==> src/rtl/ldp_transport_ctrl.sv <==
// Laserdisc transport sequencer: play/pause/search control, decoder CTRL register writes,
// frame-search handshake with the stream feeder and vsync-driven frame tracking.
//
// state          | meaning
// ST_STOP        | idle after reset, decoder not started
// ST_PLAY        | decoder running, cur_frame advances on vsync
// ST_PAUSE       | decoder frozen on cur_frame
// ST_SRCH_FLUSH  | one cycle: flush decoder, raise frame_search_req
// ST_SRCH_WAIT   | waiting for search_ack, timeout timer running
// ST_SRCH_SETTLE | waiting for decoder to go idle before resuming
module ldp_transport_ctrl #(
   parameter int unsigned FRAME_W       = 32,
   parameter int unsigned MAX_FRAME     = 54000,
   parameter int unsigned TIMEOUT_CYC   = 50000000,
   parameter logic [4:0]  REG_CTRL_ADDR = 5'd0
) (
   input  logic               sys_clk,
   input  logic               rst,
   input  logic               play_req,
   input  logic               pause_req,
   input  logic               search_req,
   input  logic [FRAME_W-1:0] search_frame_in,
   input  logic               search_ack,
   input  logic               mpeg_busy,
   input  logic               v_sync,
   output logic               frame_search_req,
   output logic [FRAME_W-1:0] frame_search,
   output logic [4:0]         reg_addr,
   output logic               reg_wr_en,
   output logic [31:0]        reg_dta_in,
   output logic               is_playing,
   output logic               is_paused,
   output logic               is_searching,
   output logic [FRAME_W-1:0] cur_frame,
   output logic               search_err
);

   localparam int unsigned        TMR_W = (TIMEOUT_CYC > 2) ? $clog2(TIMEOUT_CYC) : 1;
   localparam logic [FRAME_W-1:0] MAX_F = FRAME_W'(MAX_FRAME);
   localparam logic [TMR_W-1:0]   TMR_LOAD = TMR_W'(TIMEOUT_CYC - 1);

   typedef enum logic [2:0] {
      ST_STOP,
      ST_PLAY,
      ST_PAUSE,
      ST_SRCH_FLUSH,
      ST_SRCH_WAIT,
      ST_SRCH_SETTLE
   } state_t;

   state_t             state, next_state;
   logic               pending_play, pend_nxt, pend_eff;
   logic               v_sync_q, vs_rise;
   logic [TMR_W-1:0]   tmr;
   logic               srch_start, srch_done, srch_tmo, inc_frame;
   logic               wr_go;
   logic [31:0]        wr_dta;
   logic [FRAME_W-1:0] clamp_frame;

   assign vs_rise     = v_sync & ~v_sync_q;
   assign clamp_frame = (search_frame_in > MAX_F) ? MAX_F : search_frame_in;
   // requests seen during a search only steer where the search ends up
   assign pend_eff    = pause_req ? 1'b0 : (play_req ? 1'b1 : pending_play);

   always_comb begin
      next_state = state;
      pend_nxt   = pending_play;
      srch_start = 1'b0;
      srch_done  = 1'b0;
      srch_tmo   = 1'b0;
      inc_frame  = 1'b0;
      case (state)
         ST_STOP: begin
            if (search_req) begin
               next_state = ST_SRCH_FLUSH;
               srch_start = 1'b1;
            end else if (!pause_req && play_req) begin
               next_state = ST_PLAY;
            end
         end
         ST_PLAY: begin
            if (search_req) begin
               next_state = ST_SRCH_FLUSH;
               srch_start = 1'b1;
            end else if (pause_req) begin
               next_state = ST_PAUSE;
            end else if (vs_rise) begin
               if (cur_frame == MAX_F) next_state = ST_PAUSE;
               else                    inc_frame  = 1'b1;
            end
         end
         ST_PAUSE: begin
            if (search_req) begin
               next_state = ST_SRCH_FLUSH;
               srch_start = 1'b1;
            end else if (!pause_req && play_req) begin
               next_state = ST_PLAY;
            end
         end
         ST_SRCH_FLUSH: begin
            pend_nxt   = pend_eff;
            next_state = ST_SRCH_WAIT;
         end
         ST_SRCH_WAIT: begin
            pend_nxt = pend_eff;
            if (search_ack) begin
               next_state = ST_SRCH_SETTLE;
               srch_done  = 1'b1;
            end else if (tmr == '0) begin
               next_state = ST_PAUSE;
               srch_tmo   = 1'b1;
               pend_nxt   = 1'b0;
            end
         end
         ST_SRCH_SETTLE: begin
            pend_nxt = pend_eff;
            if (!mpeg_busy) begin
               next_state = pend_eff ? ST_PLAY : ST_PAUSE;
               pend_nxt   = 1'b0;
            end
         end
         default: next_state = ST_STOP;
      endcase
   end

   always_comb begin
      wr_go  = 1'b0;
      wr_dta = 32'h0;
      if (next_state != state) begin
         case (next_state)
            ST_PLAY:       begin wr_go = 1'b1; wr_dta = 32'h1; end
            ST_PAUSE:      begin wr_go = 1'b1; wr_dta = 32'h0; end
            ST_SRCH_FLUSH: begin wr_go = 1'b1; wr_dta = 32'h2; end
            default:       begin wr_go = 1'b0; wr_dta = 32'h0; end
         endcase
      end
   end

   always_ff @(posedge sys_clk) begin
      if (rst) begin
         state            <= ST_STOP;
         pending_play     <= 1'b0;
         v_sync_q         <= 1'b0;
         tmr              <= '0;
         frame_search_req <= 1'b0;
         frame_search     <= '0;
         reg_addr         <= '0;
         reg_wr_en        <= 1'b0;
         reg_dta_in       <= '0;
         is_playing       <= 1'b0;
         is_paused        <= 1'b0;
         is_searching     <= 1'b0;
         cur_frame        <= '0;
         search_err       <= 1'b0;
      end else begin
         state        <= next_state;
         pending_play <= pend_nxt;
         v_sync_q     <= v_sync;
         is_playing   <= (next_state == ST_PLAY);
         is_paused    <= (next_state == ST_PAUSE);
         is_searching <= (next_state == ST_SRCH_FLUSH) || (next_state == ST_SRCH_WAIT) ||
                         (next_state == ST_SRCH_SETTLE);
         search_err   <= srch_tmo;
         reg_wr_en    <= wr_go;
         if (wr_go) begin
            reg_addr   <= REG_CTRL_ADDR;
            reg_dta_in <= wr_dta;
         end
         // timer is a down-counter; expiry is the cycle it sits at zero in WAIT
         if (state == ST_SRCH_FLUSH)                 tmr <= TMR_LOAD;
         else if (state == ST_SRCH_WAIT && tmr != '0) tmr <= tmr - 1'b1;
         if (srch_start) begin
            frame_search     <= clamp_frame;
            frame_search_req <= 1'b1;
         end
         if (srch_done || srch_tmo) frame_search_req <= 1'b0;
         if (srch_done)      cur_frame <= frame_search;
         else if (inc_frame) cur_frame <= cur_frame + 1'b1;
      end
   end

endmodule

==> config.mk <==
export PLATFORM = asap7
export DESIGN_NAME = ldp_transport_ctrl
export DESIGN_NICKNAME = d
export VERILOG_FILES = /design/src/rtl/ldp_transport_ctrl.sv
export SDC_FILE = /design/constraint.sdc
export NUM_CORES = 1
export LEC_CHECK = 0
export BUFFER_PORTS_ARGS = -buffer_cell BUFx4_ASAP7_75t_R
export CORE_ASPECT_RATIO = 0.7
export CORE_MARGIN = 1.5
export CORE_UTILIZATION = 55
export CORNER = WC
export CTS_BUF_LIST = BUFx8_ASAP7_75t_R
export CTS_CLUSTER_SIZE = 12
export DETAILED_ROUTE_END_ITERATION = 10
export MAX_ROUTING_LAYER = M5
export PLACE_DENSITY = 0.83
export SYNTH_ARGS = -nofsm -noshare
export SYNTH_HDL_FRONTEND = slang
export SYNTH_SLANG_ARGS = --single-unit
==> constraint.sdc <==
# times in ps, capacitances in fF
create_clock -name sys_clk -period 1350 [get_ports sys_clk]
set_input_delay 135 -clock sys_clk [delete_from_list [all_inputs] [get_ports sys_clk]]
set_output_delay 135 -clock sys_clk [all_outputs]
set_load 2 [all_outputs]
* Word level (Yosys, flattened, before mapping) *
Index checks and enable logic that the tools add are counted.

operators by class
  reductions and logical operators = 17
  bitwise operators = 2
  eq/ne operators = 12
  add/sub/neg operators = 2
  multiply operators = 0
  muxes and demuxes = 38
  shift-type cells = 0
  divide/modulo/power cells = 0
  $lt $le $gt $ge = 1

operators with widths
  cell                     count
  $mux W32                 3
  $mux W26                 2
  $add A32 B1 Y32 const B  1
  $eq A32 B16 Y1 const B   1
  $gt A32 B16 Y1 const B   1
  $mux W3                  9
  $logic_not A26 Y1        1
  $reduce_bool A26 Y1      1
  $sub A26 B1 Y26 const B  1
  $mux W1                  19
  $pmux W3 S5              1
  $eq A3 B2 Y1 const B     4
  $eq A3 B3 Y1 const B     4
  $eq A3 B1 Y1 const B     2
  $reduce_or A2 Y1         3
  $reduce_or A3 Y1         2
  $mux W2                  2
  $pmux W2 S2              1
  $reduce_bool A2 Y1       2
  $logic_not A3 Y1         1
  $logic_or A1 B1 Y1       3
  $ne A3 B3 Y1             1
  $pmux W1 S3              1
  $reduce_bool A3 Y1       1
  4 further kinds          5

word-level totals
  bits of input ports = 40
  memory bits (writable) = 0
  bits in read-only memories = 0
  bits in latches = 0
  word-level logic and storage cells = 86
  memories = 0
  flip-flop bits (word level) = 133

* Longest topological paths before layout *
Gate-level depths: netlist of the first run.

  depth after elaboration = 10
  gate-level depth with buffers = 12
  gate-level depth less buffers = 7

* Worst setup path after synthesis of the first run *
No wires, ideal clock.

  kind = in2reg
  start point = in v_sync
  end point = reg cur_frame[29]
  data arrival time = 553.7 ps
  cell stages on the path = 9
  required time = 1320.5 ps
  setup slack = 766.8 ps
  buffers on the path = 2
  cell sequence = INVx1 OR3x1 OR5x1 BUFx2 OR5x1 BUFx3 OR5x1 NAND2x1 AND3x1

between the ends
  longest elaborated chain between the ends = 6

RTL lines
  what                                 RTL line  RTL
  start, declared                      25        input logic v_sync,
  $and A1 B1 Y1                        60        assign vs_rise = v_sync & ~v_sync_q;
  $mux W1                              87        end else if (vs_rise) begin
  $mux W1                              85        end else if (pause_req) begin
  $mux W1                              82        if (search_req) begin
  $mux W1                              72        case (state)
  $reduce_bool A2 Y1 (no source line)  -
  end signal, assigned                 177       if (srch_done) cur_frame <= frame_search;
  end signal, assigned                 178       else if (inc_frame) cur_frame <= cur_frame + 1'b1;
  end, declared                        34        output logic [FRAME_W-1:0] cur_frame,

No other way between the ends.
A chain may end at the register's enable or synchronous reset.

==> flow_metrics.env, run 1 <==
export IMPL_diodes=0
export IMPL_layout_cells_most_common_list="BUFx4 (95), DFFHQNx1 (87), INVx1 (71), TIELOx1 (51), OA21x2 (36)"
export IMPL_worstPathArrival_ps=728
export IMPL_drv_cap=0
export IMPL_yosysUniqueCellTypes=35
export IMPL_cts_resized=0
export IMPL_internal_power_uw=106
export IMPL_synth_seq_area_share=0.349
export IMPL_ys_ff_latch=87
export IMPL_clk_latency_ps=77
export IMPL_endpoint_kind="flop"
export IMPL_powerDensity_nw_per_um2=1820
export IMPL_p_sw_frac=0.280
export IMPL_grt_use_m2=0.216
export IMPL_start_kind="flop"
export IMPL_drive_gt1_frac=0.353
export IMPL_design_die_area_um2=211
export IMPL_synth_fa_ha_area_frac=0
export IMPL_grt_pass1_wl_um=2480
export IMPL_grt_util_m3=0.154
export IMPL_final_common_cell="BUFx4"
export IMPL_cts_tree="done"
export IMPL_rsz0062_at_grt="false"
export IMPL_drt_iter0_drc=173
export IMPL_grtUsagem4=0.0439
export IMPL_synth_compound_area_frac=0.178
export IMPL_synth_avg_cell_area_um2=0.121
export IMPL_final_min_clock_period_ps=672
export IMPL_grt_ovfl_total=0
export IMPL_cts_buffers=9
export IMPL_relSlewSlack=0.239
export IMPL_first_pass_iters=4
export IMPL_whs_ps=102
export IMPL_wl_um=1590
export IMPL_netlist_instances=603
export IMPL_num_vias=5395
export IMPL_io_buffers=95
export IMPL_synth_top_area_frac=0.349
export IMPL_yosysTopAreaCell="DFFHQNx1"
export IMPL_pwr_share_comb=0.246
export IMPL_slew_viol_final=0
export IMPL_vdd_drop_max_v=0.000749
export IMPL_io_pins=147
export IMPL_drtAntennaViolNets=0
export IMPL_rows=35
export IMPL_min_path_type="in -> reg"
export IMPL_wl_per_cell_um=2.15
export IMPL_worst_slew_pin_slew_ps=243
export IMPL_clk_pin_slew_ps=26
export IMPL_grt_usage=0.116
export IMPL_cp_max_fo=17
export IMPL_htree_levels=3
export IMPL_vias_per_cell=7.31
export IMPL_drc=0
export IMPL_yosysWarnings=1
export IMPL_pwr_share_seq=0.477
export IMPL_skew_ps=5.03
export IMPL_routabilityCongestion=0.646
export IMPL_grt_max_degree=48
export IMPL_dp_slack_ps=691
export IMPL_coreArea_um2=130
export IMPL_clock_power_share=0.276
export IMPL_status="finished clean"
export IMPL_power_switching_uw=41.5
export IMPL_dpl_hpwl_um=1240
export IMPL_setup_violations=0
export IMPL_die_h_um=12.6
export IMPL_die_x_um=16.7
export IMPL_finalNetCount=703
export IMPL_synthSimpleGateAreaFrac=0.261
export IMPL_cts_hold_buffers=0
export IMPL_max_clock_freq_mhz=1490
export IMPL_crit_type="reg -> reg"
export IMPL_syn_cell_area_um2=72.8
export IMPL_finalCritPeriodShare=0.498
export IMPL_crit_required_ps=1406
export IMPL_fin_tns_setup_ps=0
export IMPL_initial_core_util=0.562
export IMPL_clock_root_buffer="BUFx8"
export IMPL_grt_pass1_vias=5009
export IMPL_netlist_top_cells_area="DFFHQNx1 (35%), BUFx2 (8.9%), XNOR2x2 (6.4%)"
export IMPL_synthXorXnorAreaFrac=0.0711
export IMPL_hold_violations=0
export IMPL_clock_sinks=87
export IMPL_setup_ws_ps=678
export IMPL_cts_max_path_buffers=2
export IMPL_num_fill_cells=679
export IMPL_area_growth_pct=12.0
export IMPL_post_cts_setup_buffers=0
export IMPL_synth_comb_area_leader="simple AND/OR/NAND/NOR gates"
export IMPL_p_leak_uw=1.20
export IMPL_grt_busiest_layer="M2"
power by group through the flow:
stage	clock, µW	combinational [µW]	sequential, µW
after global placement	0	35.9	72.9
after detailed placement	0	36.2	73.0
final	41.0	36.6	70.9
after floorplan	0	32.0	72.2
after global routing	43.4	38.2	71.2
after CTS	41.5	36.4	70.9
final cells by class:
type / instances / area (µm²) / share of cell area
multi-input combinational: 350 / 37.1 / 0.455
sequential: 87 / 25.4 / 0.311
timing repair buffer: 95 / 9.70 / 0.119
inverter: 69 / 3.03 / 0.0372
tie: 51 / 2.23 / 0.0274
tap: 70 / 2.04 / 0.0250
clock buffer: 10 / 1.75 / 0.0215
clock inverter: 6 / 0.350 / 0.00429
worst max-delay path, cell delays in order (launching register included):
cell and delay, ps:
DFFHQNx1 116, AND4x2 63, AND5x1 63, AND4x1 92, AO22x2 68, AO22x1 120
OR2x2 80, OA211x2 43
worst paths after layout:
check / endpoint / slack [ps] / from / cells past startpoint
setup / recovery: frame_search[6]$_SDFFE_PP0P_ / 678 / cur_frame[0]$_SDFFE_PP0P_ / 7
hold / removal: frame_search[11]$_SDFFE_PP0P_ / 102 / search_frame_in[11] / 2
setup reg to reg: frame_search[6]$_SDFFE_PP0P_ / 678 / cur_frame[0]$_SDFFE_PP0P_ / 7
hold reg to reg: cur_frame[14]$_SDFFE_PP0P_ / 106 / frame_search[14]$_SDFFE_PP0P_ / 2
cell usage after synthesis:
| cell | n |
|---|---|
| AOI221x1 | 1 |
| AND5x1 | 11 |
| BUFx2 | 89 |
| OR3x1 | 34 |
| OA21x2 | 36 |
| OR2x4 | 2 |
| XNOR2x2 | 29 |
| AO21x1 | 22 |
| AND4x1 | 21 |
| OR2x2 | 7 |
| OR4x1 | 10 |
| TIELOx1 | 1 |
| NAND2x1 | 21 |
| OR4x2 | 4 |
| NAND3x1 | 2 |
| DFFHQNx1 | 87 |
| AND3x1 | 27 |
| AND2x2 | 35 |
| AO22x2 | 1 |
| AO22x1 | 3 |
| XNOR2x1 | 3 |
| OAI22x1 | 1 |
| BUFx3 | 4 |
| NOR2x1 | 17 |
| AND4x2 | 1 |
| OR5x1 | 9 |
| OA211x2 | 10 |
| OA221x2 | 1 |
| AO211x2 | 1 |
| AOI21x1 | 15 |
| OAI21x1 | 10 |
| INVx1 | 69 |
| BUFx6f | 3 |
| AOI22x1 | 1 |
| AO32x1 | 15 |
per-layer routing:
| metal | part of all wire | wire length [µm] |
|---|---|---|
| M7 | 0 | 0 |
| M6 | 0 | 0 |
| M5 | 0.037 | 59 |
| M4 | 0.13 | 200 |
| M3 | 0.42 | 668 |
| M2 | 0.42 | 661 |
cells by family after synthesis:
kind of cell,Yosys count
compound gates,117
xor+xnor,32
buf+inv,165
flops,87
other cells,1
simple gates,201
metrics by stage:
stage	util	area [µm²]	std cells	power [µW]
6_report	0.629	81.5	738	149
5_1_grt	0.629	81.5	738	153
4_1_cts	0.629	81.5	738	149
3_5_place_dp	0.613	79.4	722	109
3_3_place_gp	0.613	79.4	722	109
2_1_floorplan	-	75.0	653	104
state kept, by name, summed over array words and instances (netlist names):
| register | flops |
|---|---|
| reg_dta_in | 2 |
| pending_play | 1 |
| is_paused | 1 |
| frame_search | 16 |
| search_err | 1 |
| is_searching | 1 |
| cur_frame | 32 |
| v_sync_q | 1 |
| tmr | 26 |
| is_playing | 1 |
| reg_wr_en | 1 |
| frame_search_req | 1 |
| state | 3 |
Note: power is estimated with default switching activity, not from simulation.
==> run 2, diff against run 1 <==
- clock period: 1350 -> 680 ps (I/O delays scaled with it)
==> run 2 against run 1 <==
Fmax rose by 9.1%. Cell count is 0.68% higher. Die area unchanged. Critical path depth increased by 1. Sequential power rose by 99%. Worst setup slack got worse by 610 ps. Non-clock buffer count is 5 higher. Global-route usage decreased by 0.085 points. Clock-buffer cell count did not move. Critical path type unchanged. Largest cell class unchanged.
==> flow_metrics.env, run 2 (synthesized netlist as in run 1, its figures left out) <==
export IMPL_num_fill_cells=677
export IMPL_grt_usage=0.115
export IMPL_diodes=0
export IMPL_cp_max_fo=13
export IMPL_start_kind="flop"
export IMPL_drv_cap=0
export IMPL_utilization=0.635
export IMPL_clock_root_buffer="BUFx8"
export IMPL_initial_core_util=0.562
export IMPL_relSlewSlack=0.237
export IMPL_path_cells="AND4x2 > AND5x1 > AND4x1 > AO22x2 > AO22x1 > BUFx2 > NAND2x1 > OA211x2"
export IMPL_grt_ovfl_total=0
export IMPL_worstPathArrival_ps=687
export IMPL_skew_ps=5.37
export IMPL_layout_cells_most_common_list="BUFx4 (95), DFFHQNx1 (87), INVx1 (68), TIELOx1 (51), OA21x2 (36)"
export IMPL_vdd_drop_max_v=0.00131
export IMPL_cts_buffers=9
export IMPL_clock_sinks=87
export IMPL_largest_reg_flops=32
export IMPL_fin_tns_setup_ps=0
export IMPL_wl_per_cell_um=2.12
export IMPL_cts_tree="done"
export IMPL_multi_input_area_um2=37.1
export IMPL_max_clock_freq_mhz=1620
export IMPL_drive_gt1_frac=0.363
export IMPL_drtAntennaViolNets=0
export IMPL_critPathTopFamily="simple AND/OR/NAND/NOR gates"
export IMPL_final_common_cell="BUFx4"
export IMPL_top_layer="M5"
export IMPL_cp_slowest_cell="DFFHQNx1"
export IMPL_rsz0062_at_grt="false"
export IMPL_setup_violations=0
export IMPL_slew_viol_final=0
export IMPL_worst_slew_pin_slew_ps=244
export IMPL_crit_buf_inv=1
export IMPL_first_pass_iters=4
export IMPL_status="finished clean"
export IMPL_reg_top3="cur_frame x32, tmr x26, frame_search x16"
export IMPL_clk_latency_ps=78
export IMPL_clk_pin_slew_ps=26
export IMPL_regArea_um2=25.4
export IMPL_rows=35
export IMPL_layout_cells_non_filler=743
export IMPL_io_pins=147
export IMPL_post_cts_setup_buffers=0
export IMPL_powerDensity_nw_per_um2=3640
export IMPL_drc=0
export IMPL_io_buffers=95
export IMPL_p_leak_uw=1.21
export IMPL_total_power_uw=300
export IMPL_coreArea_um2=130
export IMPL_routabilityCongestion=0.627
export IMPL_finalCritPeriodShare=0.905
export IMPL_top_register="cur_frame"
export IMPL_design_die_area_um2=211
export IMPL_drt_iter0_drc=180
export IMPL_m4_length_um=201
export IMPL_vias_per_cell=7.31
export IMPL_hold_violations=0
export IMPL_grt_max_degree=25
export IMPL_crit_required_ps=752
export IMPL_dpl_hpwl_um=1240
export IMPL_post_place_cells=727
export IMPL_area_growth_pct=13.1
export IMPL_die_x_um=16.7
export IMPL_finalNetCount=708
export IMPL_endpoint_kind="flop"
export IMPL_wl_m2_um=653
export IMPL_grt_pass1_wl_um=2490
export IMPL_cts_hold_buffers=0
export IMPL_crit_type="reg -> reg"
export IMPL_htree_levels=3
export IMPL_die_h_um=12.6
export IMPL_max_stage_delay_ps=117
export IMPL_wl_um=1570
export IMPL_min_path_type="in -> reg"
export IMPL_num_vias=5435
export IMPL_dr_wl_m3_um=666
export IMPL_cts_resized=0
export IMPL_grt_pass1_vias=5055
export IMPL_cts_max_path_buffers=2
export IMPL_final_min_clock_period_ps=616
[run 2: final cells by class]
cell class	count	share of cell area
Tie cell	51	0.0271
Sequential cell	87	0.308
Inverter	69	0.0369
Clock inverter	6	0.00886
Multi-Input combinational cell	350	0.451
Clock buffer	10	0.0213
Tap cell	70	0.0248
Timing Repair Buffer	100	0.122
[run 2: power breakdown]
part,switching (µW),total (µW),internal [µW]
combinational,35.0,72.0,36.1
clock,44.3,87.0,42.6
sequential,7.41,141,133
[run 2: routing by layer]
layer,up-vias,global-route usage
M1,2084,-
M2,2873,0.219
M3,409,0.151
M4,69,0.0433
M5,0,0.0226
M6,0,-
M7,-,-
[run 2: metrics by stage]
stage	instance area [µm²]	setup slack [ps]	hold WS, ps
floorplan	75.0	110	79.0
global placement	79.8	82.7	105
detailed placement	79.8	74.7	106
CTS	82.3	67.9	32.3
global route	82.3	40.1	30.3
finish	82.3	64.3	33.8
[run 2: path summary, 6_finish.rpt]
kind	start	endpoint	slack (ps)	depth (start not counted)
setup / recovery	cur_frame[0]$_SDFFE_PP0P_	frame_search[5]$_SDFFE_PP0P_	64	8
hold reg to reg	frame_search[8]$_SDFFE_PP0P_	frame_search[8]$_SDFFE_PP0P_	106	2
hold / removal	search_frame_in[2]	frame_search[2]$_SDFFE_PP0P_	34	2
setup reg to reg	cur_frame[0]$_SDFFE_PP0P_	frame_search[5]$_SDFFE_PP0P_	64	8
==> run 3, diff against run 2 <==
==> constraint.sdc (replaced) <==
# times in ps, capacitances in fF
create_clock -name sys_clk -period 680 [get_ports sys_clk]
set_input_delay 170 -clock sys_clk [delete_from_list [all_inputs] [get_ports sys_clk]]
set_output_delay 170 -clock sys_clk [all_outputs]
set_load 2 [all_outputs]
==> run 3 against run 2 <==
Clock power rose by 0.6%. Via count about the same. Hold slack better by 67 ps. Clock skew is 0.62 ps lower. Wire length increased by 2.9%. Sequential share of layout area fell by 0.11 points. Largest cell class unchanged. Flip-flop and latch count unchanged. Critical path depth is the same. Fmax increased by 0.93%. Worst setup slack improved by 5.7 ps.
==> flow_metrics.env, run 3 (synthesized netlist as in run 1, its figures left out) <==
export IMPL_final_min_clock_period_ps=610
export IMPL_cts_tree="done"
export IMPL_top_layer="M5"
export IMPL_dr_wl_m3_um=704
export IMPL_fin_tns_setup_ps=0
export IMPL_routabilityCongestion=0.666
export IMPL_regArea_um2=25.4
export IMPL_total_power_uw=300
export IMPL_cts_hold_buffers=0
export IMPL_endpoint_kind="flop"
export IMPL_cts_resized=0
export IMPL_layout_cells_most_common_list="BUFx4 (95), DFFHQNx1 (87), INVx1 (68), TIELOx1 (51), OA21x2 (36)"
export IMPL_r2r_slack_ps=70
export IMPL_finalCritPeriodShare=0.897
export IMPL_grt_pass1_vias=5189
export IMPL_regToRegEndpoint="frame_search[5]$_SDFFE_PP0P_"
export IMPL_cts_buffers=9
export IMPL_top_register="cur_frame"
export IMPL_worst_slew_pin_slew_ps=158
export IMPL_first_pass_iters=4
export IMPL_clk_latency_ps=78
export IMPL_clock_power_share=0.291
export IMPL_reg_top3="cur_frame x32, tmr x26, frame_search x16"
export IMPL_multi_input_area_um2=37.1
export IMPL_crit_type="reg -> reg"
export IMPL_die_h_um=12.6
export IMPL_powerDensity_nw_per_um2=3640
export IMPL_p_leak_uw=1.22
export IMPL_slew_viol_final=0
export IMPL_htree_levels=3
export IMPL_drv_cap=0
export IMPL_drtAntennaViolNets=0
export IMPL_rsz0062_at_grt="false"
export IMPL_finalNetCount=714
export IMPL_wl_m2_um=633
export IMPL_clock_root_buffer="BUFx8"
export IMPL_crit_required_ps=751
export IMPL_cp_max_fo=14
export IMPL_vdd_drop_max_v=0.00189
export IMPL_min_to="cur_frame[1]$_SDFFE_PP0P_"
export IMPL_grt_max_degree=26
export IMPL_dpl_hpwl_um=1270
export IMPL_num_vias=5432
export IMPL_final_common_cell="BUFx4"
export IMPL_wl_um=1620
export IMPL_num_fill_cells=697
export IMPL_layout_cells_non_filler=749
export IMPL_area_growth_pct=13.5
export IMPL_vias_per_cell=7.25
export IMPL_clock_sinks=87
export IMPL_m4_length_um=227
export IMPL_diodes=0
export IMPL_max_clock_freq_mhz=1640
export IMPL_power_switching_uw=87.1
export IMPL_crit_path_start="cur_frame[29]$_SDFFE_PP0P_"
export IMPL_grt_usage=0.119
export IMPL_pwr_share_comb=0.241
export IMPL_worstPathArrival_ps=681
export IMPL_internal_power_uw=212
export IMPL_coreArea_um2=130
export IMPL_utilization=0.637
export IMPL_r2r_start="cur_frame[29]$_SDFFE_PP0P_"
export IMPL_hold_path_depth=2
export IMPL_post_place_cells=733
export IMPL_rr_worst_depth=8
export IMPL_min_delay_start="frame_search[1]$_SDFFE_PP0P_"
export IMPL_die_x_um=16.7
export IMPL_grt_pass1_wl_um=2540
export IMPL_start_kind="flop"
export IMPL_whs_ps=100
export IMPL_post_cts_setup_buffers=0
export IMPL_hold_violations=0
export IMPL_min_path_type="reg -> reg"
export IMPL_rows=35
export IMPL_status="finished clean"
export IMPL_drc=0
export IMPL_skew_ps=4.75
export IMPL_design_die_area_um2=211
export IMPL_clk_pin_slew_ps=27
export IMPL_io_buffers=95
export IMPL_pwr_share_seq=0.468
export IMPL_p_sw_frac=0.290
export IMPL_setup_violations=0
export IMPL_io_pins=147
export IMPL_grt_ovfl_total=0
export IMPL_wl_per_cell_um=2.16
export IMPL_drive_gt1_frac=0.368
export IMPL_cts_max_path_buffers=2
export IMPL_relSlewSlack=0.506
export IMPL_drt_iter0_drc=148
export IMPL_initial_core_util=0.562
export IMPL_largest_reg_flops=32
run 3: changes by cell type in the layout (fill, tap and decap cells not counted), sizes merged:
cell	change
BUF	+6
CKINVDC	-1
INV	+1
run 3: cell type report:
| cell class | count | area share |
|---|---|---|
| Multi-Input combinational cell | 350 | 0.449 |
| Sequential cell | 87 | 0.307 |
| Timing Repair Buffer | 106 | 0.128 |
| Inverter | 69 | 0.0367 |
| Tie cell | 51 | 0.0270 |
| Tap cell | 70 | 0.0247 |
| Clock buffer | 10 | 0.0212 |
| Clock inverter | 6 | 0.00653 |
run 3: per-layer routing:
metal  track usage  vias to the layer above
M1               -                     2097
M2           0.210                     2820
M3           0.164                      441
M4          0.0518                       74
M5          0.0246                        0
M6               -                        0
M7               -                        -
run 3: how the worst max path moves through the flow:
stage,end,cells after the start
2_1_floorplan,cur_frame[29]$_SDFFE_PP0P_,9
3_3_place_gp,cur_frame[11]$_SDFFE_PP0P_,8
3_5_place_dp,cur_frame[10]$_SDFFE_PP0P_,9
4_1_cts,frame_search[9]$_SDFFE_PP0P_,8
5_1_grt,frame_search[4]$_SDFFE_PP0P_,8
6_report,frame_search[5]$_SDFFE_PP0P_,8
run 3: worst max-delay path, cell delays in order, from the launching register on:
cell and delay [ps]:
DFFHQNx1 108, AND4x2 65, AND5x1 62, AND4x1 92, AO22x2 69, AO22x1 57, BUFx2 69, NAND2x1 20
OA211x2 56
run 3: stage by stage:
stage | worst slack (ps) | instance area, µm²
floorplan | 61.8 | 75.0
detailed placement | 36.5 | 80.3
finish | 70.0 | 82.6
CTS | 73.8 | 82.6
global placement | 43.0 | 80.3
global route | 55.3 | 82.6
run 3: power by group through the flow:
stage / registers (µW) / clock network, µW / logic, µW
floorplan: 143 / 0 / 62.6
global placement: 144 / 0 / 70.8
detailed placement: 145 / 0 / 71.5
CTS: 140 / 87.9 / 72.0
global route: 141 / 91.7 / 75.5
finish: 140 / 87.5 / 72.4
